File: config.mk
export PLATFORM = ihp-sg13g2
export DESIGN_NAME = uncache_mem_bridge
export DESIGN_NICKNAME = d
export VERILOG_FILES = /design/src/rtl/uncache_mem_bridge_pkg.sv /design/src/rtl/uncache_lane_align.sv /design/src/rtl/uncache_mem_bridge.sv
export SDC_FILE = /design/constraint.sdc
export NUM_CORES = 1
export LEC_CHECK = 0
export ABC_AREA = 1
export BUFFER_PORTS_ARGS = -buffer_cell sg13g2_buf_2
export CORE_UTILIZATION = 50
export CTS_BUF_LIST = sg13g2_buf_4
export DETAILED_ROUTE_END_ITERATION = 10
export PLACE_DENSITY = 0.78
export SLEW_MARGIN = 20
export SYNTH_ARGS = -nofsm -noshare
export SYNTH_HDL_FRONTEND = slang
export SYNTH_SLANG_ARGS = --single-unit
File: constraint.sdc
create_clock -name clk -period 3.3 [get_ports clk]
set_input_delay 0.66 -clock clk [delete_from_list [all_inputs] [get_ports clk]]
set_output_delay 0.66 -clock clk [all_outputs]
set_load 0.03 [all_outputs]
File: src/rtl/uncache_mem_bridge_pkg.sv
// Shared definitions for the uncached LSU-to-bus bridge: size codes, FSM encodings and
// byte-lane strobe masks, plus helpers used by the lane aligner.
package uncache_mem_bridge_pkg;

  localparam logic [1:0] SZ_B = 2'd0;
  localparam logic [1:0] SZ_H = 2'd1;
  localparam logic [1:0] SZ_W = 2'd2;
  localparam logic [1:0] SZ_D = 2'd3;

  localparam logic [2:0] ST_IDLE = 3'd0;
  localparam logic [2:0] ST_REQ  = 3'd1;
  localparam logic [2:0] ST_RESP = 3'd2;
  localparam logic [2:0] ST_RET  = 3'd3;
  localparam logic [2:0] ST_ERR  = 3'd4;

  localparam logic [7:0] WSTRB_B = 8'h01;
  localparam logic [7:0] WSTRB_H = 8'h03;
  localparam logic [7:0] WSTRB_W = 8'h0F;
  localparam logic [7:0] WSTRB_D = 8'hFF;

  function automatic logic [7:0] size_mask(input logic [1:0] size);
    logic [7:0] m;
    case (size)
      SZ_B:    m = WSTRB_B;
      SZ_H:    m = WSTRB_H;
      SZ_W:    m = WSTRB_W;
      default: m = WSTRB_D;
    endcase
    return m;
  endfunction

  // Byte mask expanded to a 64-bit bit mask.
  function automatic logic [63:0] data_mask(input logic [1:0] size);
    logic [7:0]  m;
    logic [63:0] d;
    m = size_mask(size);
    for (int i = 0; i < 8; i++) begin
      d[i*8 +: 8] = {8{m[i]}};
    end
    return d;
  endfunction

endpackage

File: src/rtl/uncache_lane_align.sv
// Combinational byte-lane logic: misalignment detect, write strobe/data steering and
// read-data shift-down with zero-extension to the access size.
module uncache_lane_align
  import uncache_mem_bridge_pkg::*;
(
  input  logic [1:0]  size,
  input  logic [2:0]  offset,
  input  logic [63:0] wdata,
  input  logic [63:0] rdata,
  output logic        misaligned,
  output logic [7:0]  wstrb,
  output logic [63:0] wdata_lane,
  output logic [63:0] rdata_lane
);

  logic [5:0]  shamt;
  logic [63:0] mask;

  assign shamt = {offset, 3'b000};
  assign mask  = data_mask(size);

  always_comb begin
    misaligned = 1'b0;
    case (size)
      SZ_B:    misaligned = 1'b0;
      SZ_H:    misaligned = offset[0];
      SZ_W:    misaligned = |offset[1:0];
      default: misaligned = |offset;
    endcase
  end

  assign wstrb      = size_mask(size) << offset;
  // Mask before shifting so lanes outside the access always carry zero.
  assign wdata_lane = (wdata & mask) << shamt;
  assign rdata_lane = (rdata >> shamt) & mask;

endmodule

File: src/rtl/uncache_mem_bridge.sv
// Converts single LSU uncached accesses into single-beat doubleword bus transactions.
// access_err_o is decoded from registered state so it lands in the completing cycle.
module uncache_mem_bridge
  import uncache_mem_bridge_pkg::*;
#(
  parameter int unsigned BUS_ADDR_WIDTH = 32,
  parameter logic [63:0] ERR_RDATA      = 64'h0
) (
  input  logic                      clk,
  input  logic                      rst_n,
  input  logic                      uncache_mem_vld_i,
  output logic                      uncache_mem_ready_o,
  input  logic                      uncache_mem_write_i,
  input  logic [2:0]                uncache_mem_size_i,
  input  logic [63:0]               uncache_mem_addr_i,
  input  logic [63:0]               uncache_mem_wdata_i,
  output logic                      uncache_mem_resp_vld_o,
  input  logic                      uncache_mem_resp_rdy_i,
  output logic [63:0]               uncache_mem_resp_data_o,
  output logic                      bus_req_vld_o,
  input  logic                      bus_req_rdy_i,
  output logic                      bus_req_write_o,
  output logic [BUS_ADDR_WIDTH-1:0] bus_req_addr_o,
  output logic [7:0]                bus_req_wstrb_o,
  output logic [63:0]               bus_req_wdata_o,
  input  logic                      bus_resp_vld_i,
  output logic                      bus_resp_rdy_o,
  input  logic [63:0]               bus_resp_data_i,
  input  logic                      bus_resp_err_i,
  output logic                      access_err_o
);

  logic [2:0]                state_q, state_d;
  logic                      write_q, write_d;
  logic [1:0]                size_q, size_d;
  logic [2:0]                offset_q, offset_d;
  logic                      err_q, err_d;
  logic                      bus_req_vld_q, bus_req_vld_d;
  logic                      bus_req_write_q, bus_req_write_d;
  logic [BUS_ADDR_WIDTH-1:0] bus_req_addr_q, bus_req_addr_d;
  logic [7:0]                bus_req_wstrb_q, bus_req_wstrb_d;
  logic [63:0]               bus_req_wdata_q, bus_req_wdata_d;
  logic                      resp_vld_q, resp_vld_d;
  logic [63:0]               resp_data_q, resp_data_d;

  logic [1:0]  sel_size;
  logic [2:0]  sel_offset;
  logic        misaligned;
  logic [7:0]  lane_wstrb;
  logic [63:0] lane_wdata;
  logic [63:0] lane_rdata;
  logic        unused_in;

  assign unused_in = ^{uncache_mem_size_i[2], uncache_mem_addr_i[63:BUS_ADDR_WIDTH]};

  // The aligner looks at the incoming request while idle and the latched one afterwards.
  assign sel_size   = (state_q == ST_IDLE) ? uncache_mem_size_i[1:0] : size_q;
  assign sel_offset = (state_q == ST_IDLE) ? uncache_mem_addr_i[2:0] : offset_q;

  uncache_lane_align u_lane_align (
    .size       (sel_size),
    .offset     (sel_offset),
    .wdata      (uncache_mem_wdata_i),
    .rdata      (bus_resp_data_i),
    .misaligned (misaligned),
    .wstrb      (lane_wstrb),
    .wdata_lane (lane_wdata),
    .rdata_lane (lane_rdata)
  );

  always_comb begin
    state_d         = state_q;
    write_d         = write_q;
    size_d          = size_q;
    offset_d        = offset_q;
    err_d           = err_q;
    bus_req_vld_d   = bus_req_vld_q;
    bus_req_write_d = bus_req_write_q;
    bus_req_addr_d  = bus_req_addr_q;
    bus_req_wstrb_d = bus_req_wstrb_q;
    bus_req_wdata_d = bus_req_wdata_q;
    resp_vld_d      = resp_vld_q;
    resp_data_d     = resp_data_q;

    case (state_q)
      ST_IDLE: begin
        if (uncache_mem_vld_i) begin
          write_d  = uncache_mem_write_i;
          size_d   = uncache_mem_size_i[1:0];
          offset_d = uncache_mem_addr_i[2:0];
          err_d    = 1'b0;
          if (misaligned) begin
            state_d = ST_ERR;
            err_d   = 1'b1;
            if (!uncache_mem_write_i) begin
              resp_vld_d  = 1'b1;
              resp_data_d = ERR_RDATA;
            end
          end else begin
            state_d         = ST_REQ;
            bus_req_vld_d   = 1'b1;
            bus_req_write_d = uncache_mem_write_i;
            bus_req_addr_d  = {uncache_mem_addr_i[BUS_ADDR_WIDTH-1:3], 3'b000};
            bus_req_wstrb_d = uncache_mem_write_i ? lane_wstrb : 8'hFF;
            bus_req_wdata_d = uncache_mem_write_i ? lane_wdata : 64'h0;
          end
        end
      end
      ST_REQ: begin
        if (bus_req_rdy_i) begin
          bus_req_vld_d = 1'b0;
          state_d       = ST_RESP;
        end
      end
      ST_RESP: begin
        if (bus_resp_vld_i) begin
          if (write_q) begin
            state_d = ST_IDLE;
          end else begin
            state_d     = ST_RET;
            resp_vld_d  = 1'b1;
            resp_data_d = bus_resp_err_i ? ERR_RDATA : lane_rdata;
            err_d       = bus_resp_err_i;
          end
        end
      end
      ST_RET: begin
        if (uncache_mem_resp_rdy_i) begin
          resp_vld_d = 1'b0;
          state_d    = ST_IDLE;
        end
      end
      ST_ERR: begin
        if (write_q) begin
          state_d = ST_IDLE;
        end else if (uncache_mem_resp_rdy_i) begin
          resp_vld_d = 1'b0;
          state_d    = ST_IDLE;
        end
      end
      default: state_d = ST_IDLE;
    endcase
  end

  always_ff @(posedge clk or negedge rst_n) begin
    if (!rst_n) begin
      state_q         <= ST_IDLE;
      write_q         <= 1'b0;
      size_q          <= 2'd0;
      offset_q        <= 3'd0;
      err_q           <= 1'b0;
      bus_req_vld_q   <= 1'b0;
      bus_req_write_q <= 1'b0;
      bus_req_addr_q  <= '0;
      bus_req_wstrb_q <= 8'h0;
      bus_req_wdata_q <= 64'h0;
      resp_vld_q      <= 1'b0;
      resp_data_q     <= 64'h0;
    end else begin
      state_q         <= state_d;
      write_q         <= write_d;
      size_q          <= size_d;
      offset_q        <= offset_d;
      err_q           <= err_d;
      bus_req_vld_q   <= bus_req_vld_d;
      bus_req_write_q <= bus_req_write_d;
      bus_req_addr_q  <= bus_req_addr_d;
      bus_req_wstrb_q <= bus_req_wstrb_d;
      bus_req_wdata_q <= bus_req_wdata_d;
      resp_vld_q      <= resp_vld_d;
      resp_data_q     <= resp_data_d;
    end
  end

  assign uncache_mem_ready_o     = (state_q == ST_IDLE);
  assign bus_resp_rdy_o          = (state_q == ST_RESP);
  assign uncache_mem_resp_vld_o  = resp_vld_q;
  assign uncache_mem_resp_data_o = resp_data_q;
  assign bus_req_vld_o           = bus_req_vld_q;
  assign bus_req_write_o         = bus_req_write_q;
  assign bus_req_addr_o          = bus_req_addr_q;
  assign bus_req_wstrb_o         = bus_req_wstrb_q;
  assign bus_req_wdata_o         = bus_req_wdata_q;

  // Completion cycles: misaligned store drop, store bus-error ack, load handshake with error.
  always_comb begin
    access_err_o = 1'b0;
    case (state_q)
      ST_ERR:  access_err_o = write_q | uncache_mem_resp_rdy_i;
      ST_RET:  access_err_o = err_q & uncache_mem_resp_rdy_i;
      ST_RESP: access_err_o = write_q & bus_resp_vld_i & bus_resp_err_i;
      default: access_err_o = 1'b0;
    endcase
  end

endmodule

==> flow_metrics.py, run 1 <==
metrics = {
    "critical_path": {
        "cp_data_arrival_time_ns": 2.88,
        "reg2reg_to": "uncache_mem_resp_data_o[28]",
        "crit_required_ns": 3.56,
        "timing.reg2reg.setup_slack_ns": 0.68,
        "r2r_cells": 18,
        "start_kind": "register",
        "cp_max_fo": 8,
        "endpoint_kind": "register",
        "critical_path_class": "reg -> reg",
        "r2r_start": "state_q[1]",
    },
    "routing": {
        "wl_metal4_um": 3850,
        "detail_route.vias_per_cell": 6.14,
        "dr.max_layer_used": "Metal5",
        "wire_per_inst_um": 30.1,
        "ant_nets": 0,
        "wl_metal2_um": 26700,
        "first_pass_iters": 5,
        "wl_metal3_um": 28300,
        "drtIter0Drc": 893,
        "num_vias": 12093,
        "drc_errors": 0,
        "drt-total-wl_um": 59300,
    },
    "global_routing": {
        "grt_usage_pct": 13.8,
        "grt_pass1_wl_um": 86700,
        "gr-total-overflow": 0,
        "grt_max_degree": 17,
        "grt_pass1_vias": 12257,
        "grt_antenna_before_repair": 0,
    },
    "synth": {
        "synth-simple-area-share_pct": 32.2,
        "synth_mux_area_share_pct": 2.64,
        "netlist_area_mm2": 0.0199,
        "ys_seq_area_share_pct": 43.8,
        "synth_comb_area_leader": "simple AND/OR/NAND/NOR gates",
        "synthXorXnorAreaFrac_pct": 0,
        "ys_seq_elements": 178,
        "syn_inst": 1501,
        "synth_compound_gate_area_share_pct": 13.0,
        "yosys_warnings": 1,
        "avgSynthCellArea_um2": 13.3,
        "ys_types": 26,
    },
    "final_layout": {
        "utilization_pct": 61.2,
        "antenna_cells": 0,
        "area_growth_syn_to_layout_pct": 20.3,
        "finalInstanceArea_mm2": 0.0240,
        "multi_input_area_mm2": 0.00954,
        "final-seq-area_mm2": 0.00872,
        "nFillCells": 2158,
        "drive_above_1_share_pct": 21.1,
        "nNetsFinal": 2160,
    },
    "worst_hold_path": {
        "holdPathStages": 2,
        "hold_path.class": "reg -> reg",
        "hold_start": "uncache_mem_resp_data_o[17]",
        "holdPathEnd": "uncache_mem_resp_data_o[17]",
    },
    "die": {
        "io_pins": 377,
        "die_w_um": 235,
        "num_rows": 52,
        "core_area_mm2": 0.0392,
        "initial_core_util_pct": 50.9,
        "die_y_um": 235,
        "taps": 0,
        "die-area_mm2": 0.0550,
    },
    "placement": {
        "dp_hpwl_um": 49300,
        "pre_cts_slack_ns": 0.552,
        "placement.cell_area_mm2": 0.0232,
        "place_congestion": 0.599,
        "port_buffers": 340,
    },
    "timing": {
        "fin_crit_ns": 2.62,
        "hold_viol_final": 0,
        "max_slew.worst_pin.slew_ns": 0.460,
        "relSlewSlack_pct": 81.6,
        "drv_fanout": 1,
        "finClkSkew_ns": 0.0232,
        "drv_slew": 0,
        "fin_crit_sh_pct": 79.5,
        "rsz0062_at_grt": "no",
        "fmax_mhz": 381,
        "setup_violations": 0,
        "fin_setup_tns_ns": 0,
        "timing.final.ws_setup_ns": 0.678,
    },
    "outcome": {
        "violations": "max-fanout violations",
        "status": "finished with violations",
    },
    "clocking": {
        "path_clk_slew_ns": 0.05,
        "clock-root-buffer": "buf_4",
        "cts_buffers": 49,
        "cts_tree": "done",
        "clock_latency_ns": 0.41,
        "clock_path_buffers": 3,
        "cts_htree_levels": 5,
        "post-cts-setup-buffer-count": 0,
        "cts_resized": 0,
        "cts.sinks": 178,
        "hold_buffers": 0,
    },
    "run": {
        "maxCapViolations": 0,
    },
    "pwr": {
        "power.density_mw_per_mm2": 468,
        "power.leakage_nw": 1060,
        "power_mw": 11.2,
        "peakVddDrop_mv": 11.5,
    },
}
## logic make-up (layout without fill, tap and decap cells)
group / after synthesis / in the layout
AO/OA/AOI/OAI: 269 / 269
buffers and inverters: 212 / 678
multiplexers: 29 / 29
AND/OR/NAND/NOR: 812 / 812
other: 1 / 3
flip-flops: 178 / 178
## synthesized netlist by cell type
master | instances | area (um^2)
nor2_1 | 92 | 668
a21oi_1 | 44 | 399
nor3_1 | 37 | 336
inv_4 | 2 | 21.8
a22oi_1 | 23 | 250
nand4_1 | 7 | 76.2
nand3_1 | 125 | 1130
mux2_1 | 29 | 526
buf_2 | 27 | 245
nand2_2 | 7 | 76.2
nor3_2 | 1 | 16.3
dfrbpq_1 | 178 | 8720
tielo | 1 | 7.26
buf_1 | 54 | 392
nor2_2 | 7 | 76.2
buf_4 | 8 | 116
nand2b_1 | 49 | 445
nand3b_1 | 4 | 50.8
and2_1 | 2 | 18.1
buf_8 | 12 | 283
nor2b_1 | 14 | 127
a21o_1 | 32 | 406
inv_1 | 104 | 566
inv_2 | 5 | 36.3
nand2_1 | 467 | 3390
o21ai_1 | 170 | 1540
## state kept, by name (all words and copies together) (netlist names)
| register | count |
|---|---|
| write_q | 1 |
| state_q | 3 |
| bus_req_wstrb_o | 8 |
| bus_req_write_o | 1 |
| uncache_mem_resp_vld_o | 1 |
| bus_req_addr_o | 29 |
| offset_q | 3 |
| size_q | 2 |
| bus_req_wdata_o | 64 |
| uncache_mem_resp_data_o | 64 |
| err_q | 1 |
| bus_req_vld_o | 1 |
## critical path, stage by stage, from the launching register on
cell and delay [ns]:
dfrbpq_1 0.22, inv_2 0.06, buf_1 0.15, nand2_2 0.14
nand2_1 0.06, nand2_1 0.15, buf_1 0.16, nand2_1 0.05
nand2_1 0.11, nand2_1 0.12, nand3_1 0.20, nand3_1 0.08
buf_2 0.16, buf_1 0.18, buf_1 0.15, buf_1 0.18
buf_1 0.19, nand2_1 0.08, o21ai_1 0.05
## final cells by class
| class | count | share of cell area, % |
|---|---|---|
| multi-input combinational | 1110 | 39.8 |
| sequential | 178 | 36.4 |
| timing repair buffer | 504 | 17.9 |
| clock buffer | 49 | 2.97 |
| inverter | 111 | 2.60 |
| clock inverter | 14 | 0.318 |
| tie | 3 | 0.0908 |
## how the worst max path moves through the flow
stage | slack, ns | cells after the start | from | end
2_1_floorplan | 1.52 | 13 | uncache_mem_addr_i[0] | bus_req_wdata_o[15]
3_3_place_gp | 0.66 | 13 | uncache_mem_addr_i[0] | bus_req_addr_o[19]
3_5_place_dp | 0.55 | 13 | uncache_mem_addr_i[0] | bus_req_addr_o[27]
4_1_cts | 0.71 | 18 | state_q[1] | uncache_mem_resp_data_o[60]
5_1_grt | 0.42 | 18 | state_q[1] | uncache_mem_resp_data_o[52]
6_report | 0.68 | 18 | state_q[1] | uncache_mem_resp_data_o[28]
## power by group
part,total (mW),switching (mW),internal (mW)
Sequential,4.22,0.254,3.97
Combinational,5.87,4.06,1.81
Clock,1.14,0.578,0.557
Total,11.2,4.89,6.33
## routing by layer
metal,up-vias,global-route usage [%]
Metal1,5927,-
Metal2,5573,30.9
Metal3,557,23.9
Metal4,36,0.973
Metal5,-,0.152
## placed cells by master, fill, tap and decap left out, types with 29 or more instances in the layout
cell,Yosys,final
a21o_1,32,32
a21oi_1,44,44
buf_1,54,160
buf_2,27,343
buf_4,8,50
dfrbpq_1,178,178
inv_1,104,118
mux2_1,29,29
nand2_1,467,467
nand2b_1,49,49
nand3_1,125,125
nor2_1,92,92
nor3_1,37,37
o21ai_1,170,170
## stage by stage
stage,std cells,hold WS [ns]
2_1_floorplan,1503,0.280
3_3_place_gp,1906,0.280
3_5_place_dp,1906,0.280
4_1_cts,1969,0.294
5_1_grt,1969,0.311
6_report,1969,0.292
Power figures use the tool's default switching activity.
==> run 2: changes to the inputs <==
--- a/config.mk
+++ b/config.mk
@@ -5,12 +5,12 @@
 export SDC_FILE = /design/constraint.sdc
 export NUM_CORES = 1
 export LEC_CHECK = 0
-export ABC_AREA = 1
+export ABC_AREA = 0
 export BUFFER_PORTS_ARGS = -buffer_cell sg13g2_buf_2
 export CORE_UTILIZATION = 50
 export CTS_BUF_LIST = sg13g2_buf_4
 export DETAILED_ROUTE_END_ITERATION = 10
-export PLACE_DENSITY = 0.78
+export PLACE_DENSITY = 0.79
 export SLEW_MARGIN = 20
 export SYNTH_ARGS = -nofsm -noshare
 export SYNTH_HDL_FRONTEND = slang
==> constraint.sdc (replaced) <==
create_clock -name clk -period 2.5 [get_ports clk]
set_input_delay 0.5 -clock clk [delete_from_list [all_inputs] [get_ports clk]]
set_output_delay 0.5 -clock clk [all_outputs]
set_load 0.03 [all_outputs]
==> run 2 against run 1 <==
The run still ends with max-fanout violations unresolved; register-to-register slack worse by 0.31 ns; clock-buffer cell count unchanged; critical path depth down 9; final cell count down 21%; total power up 21%; core utilization down 0.20 points; sequential power up 32%; largest cell class unchanged; highest routed layer unchanged.
==> flow_metrics.py, run 2 <==
metrics = {
    "clocking": {
        "clock_latency_ns": 0.40,
        "cts_resized": 0,
        "cts_tree": "done",
        "post-cts-setup-buffer-count": 0,
        "cts_buffers": 49,
        "hold_buffers": 0,
        "clock-root-buffer": "buf_4",
        "path_clk_slew_ns": 0.04,
        "clock_path_buffers": 3,
        "cts_htree_levels": 5,
        "cts.sinks": 178,
    },
    "die": {
        "initial_core_util_pct": 50.9,
        "die-area_mm2": 0.0533,
        "die_w_um": 231,
        "die_y_um": 231,
        "core_area_mm2": 0.0377,
        "taps": 0,
        "num_rows": 51,
        "io_pins": 377,
    },
    "critical_path": {
        "cp_data_arrival_time_ns": 2.41,
        "crit_family": "buffers and inverters",
        "critical_path.endpoint": "uncache_mem_resp_data_o[10]",
        "cp_cell_sequence": "or3_1 -> buf_2 -> buf_1 -> mux2_1 -> buf_1 -> mux2_1 -> a22oi_1 -> o21ai_1 -> a21o_1",
        "cp_slowest_cell": "mux2_1",
        "timing.reg2reg.setup_slack_ns": 0.37,
        "r2r_start": "state_q[0]",
        "crit_required_ns": 2.78,
        "path_buf_inv": 3,
        "critical_path_class": "reg -> reg",
        "reg2reg_to": "uncache_mem_resp_data_o[10]",
        "worstSetupStartpoint": "state_q[0]",
        "cpPeakStageDelay_ns": 0.30,
        "endpoint_kind": "register",
        "start_kind": "register",
        "crit_cells": 9,
        "cp_max_fo": 8,
        "r2r_cells": 9,
    },
    "outcome": {
        "status": "finished with violations",
        "violations": "max-fanout violations",
    },
    "timing": {
        "drv_slew": 0,
        "fmax_mhz": 469,
        "fin_setup_tns_ns": 0,
        "setup_violations": 0,
        "drv_fanout": 1,
        "timing.final.ws_setup_ns": 0.367,
        "relSlewSlack_pct": 73.8,
        "fin_crit_sh_pct": 85.3,
        "rsz0062_at_grt": "no",
        "max_slew.worst_pin.slew_ns": 0.656,
        "finClkSkew_ns": 0.0145,
        "fin_crit_ns": 2.13,
        "hold_viol_final": 0,
    },
    "pwr": {
        "power.leakage_nw": 1050,
        "peakVddDrop_mv": 8.84,
        "power.density_mw_per_mm2": 590,
    },
    "synth": {
        "synth_ff_type": "dfrbpq_1",
        "synth.most_common_cell": "dfrbpq_1",
        "ys_top_cells_by_area": "dfrbpq_1 (45%), mux2_1 (14%), a22oi_1 (6.5%), nand2_1 (4.6%), o21ai_1 (4.5%)",
        "synth_top_area_cell": "dfrbpq_1",
        "syn_inst": 1110,
        "ys_seq_area_share_pct": 45.5,
        "ys_seq_elements": 178,
        "synth_top_area_share_pct": 45.5,
        "avgSynthCellArea_um2": 17.3,
        "yosys_warnings": 1,
        "ys_top_cells_by_count": "dfrbpq_1 (178), mux2_1 (150), nand2_1 (121), a22oi_1 (115), o21ai_1 (96)",
        "ys_types": 32,
        "netlist_area_mm2": 0.0192,
    },
    "routing": {
        "num_vias": 10677,
        "drt-total-wl_um": 56700,
        "wire_per_inst_um": 36.5,
        "detail_route.vias_per_cell": 6.87,
        "drtIter0Drc": 808,
        "first_pass_iters": 7,
        "ant_nets": 0,
        "drc_errors": 0,
    },
    "placement": {
        "dp_hpwl_um": 47000,
        "port_buffers": 340,
        "placed_cells": 1492,
        "place_congestion": 0.608,
        "pre_cts_slack_ns": 0.348,
    },
    "global_routing": {
        "gr-total-overflow": 0,
        "grt_max_degree": 17,
        "grt_antenna_before_repair": 0,
        "grt_pass1_vias": 10645,
        "grt_usage_pct": 13.6,
        "grt_pass1_wl_um": 82600,
    },
    "run": {
        "maxCapViolations": 0,
    },
    "final_layout": {
        "nNetsFinal": 1746,
        "antenna_cells": 0,
        "final_common_cell": "buf_2",
        "layout.cells.non_filler": 1555,
        "drive_above_1_share_pct": 26.6,
        "area_growth_syn_to_layout_pct": 19.9,
        "final_cell_mix": "buf_2 (348), dfrbpq_1 (178), mux2_1 (150)",
    },
    "worst_hold_path": {
        "hold_path.class": "reg -> reg",
    },
}
==> run 2: cell count changes after synthesis, sizes merged, moves of 28 or more <==
cell    before  now
o21ai      170   96
inv        111   57
mux2        29  150
nor2        99   35
nand2b      49    4
nand2      474  126
a221oi       0   28
a22oi       23  115
nand3      125   38
==> run 2: layout make-up <==
type	count	area, um^2
clock inverters	14	76.2
multi-input cells	765	8950
fillers	2000	14700
inverters	57	316
repair buffers	489	4190
clock buffers	49	711
flip-flops and latches	178	8720
tie cells	3	21.8
==> run 2: cell families (layout without fill, tap and decap cells) <==
group	after synthesis	count (layout)	share of synthesized area [%]
AOI/OAI and AO/OA	309	309	17.3
and+or+nand+nor	297	297	13.3
DFF	178	178	45.5
buffers and inverters	166	609	7.82
muxes	159	159	16.0
other	1	3	0.0379
==> run 2: report_power, final <==
part | switching (mW) | total [mW] | internal [mW]
registers | 0.352 | 5.57 | 5.21
logic | 3.95 | 6.53 | 2.57
clock network | 0.742 | 1.48 | 0.735
total | 5.05 | 13.6 | 8.52
==> run 2: layer usage <==
layer | global-route usage [%] | wire (um)
Metal4 | 0.480 | 3680
Metal5 | 0 | 246
Metal2 | 32.9 | 27000
Metal3 | 22.1 | 25800
==> run 2: worst min path at each step <==
| stage | start | endpoint | slack (ns) | cells after the start |
|---|---|---|---|---|
| after floorplan | offset_q[2] | offset_q[2] | 0.29 | 2 |
| after global placement | uncache_mem_resp_data_o[2] | uncache_mem_resp_data_o[2] | 0.27 | 2 |
| after detailed placement | uncache_mem_resp_data_o[2] | uncache_mem_resp_data_o[2] | 0.27 | 2 |
| after CTS | uncache_mem_addr_i[3] | bus_req_addr_o[3] | 0.27 | 2 |
| after global routing | uncache_mem_addr_i[3] | bus_req_addr_o[3] | 0.24 | 2 |
| final | uncache_mem_resp_data_o[2] | uncache_mem_resp_data_o[2] | 0.29 | 2 |
==> run 2: metrics by stage <==
stage	utilization [%]	cell area, um^2	hold WS [ns]	total power [mW]
after detailed placement	58.9	22200	0.272	12.0
after CTS	61.0	23000	0.269	13.5
final	61.0	23000	0.286	13.6
after global routing	61.0	23000	0.239	14.2
after floorplan	-	19200	0.292	10.2
after global placement	58.9	22200	0.270	11.9
==> run 2: tightest hold or removal path: stages, from the launching register on <==
cell and delay [ns]:
dfrbpq_1 0.18, nand2_1 0.03, nand2_1 0.04
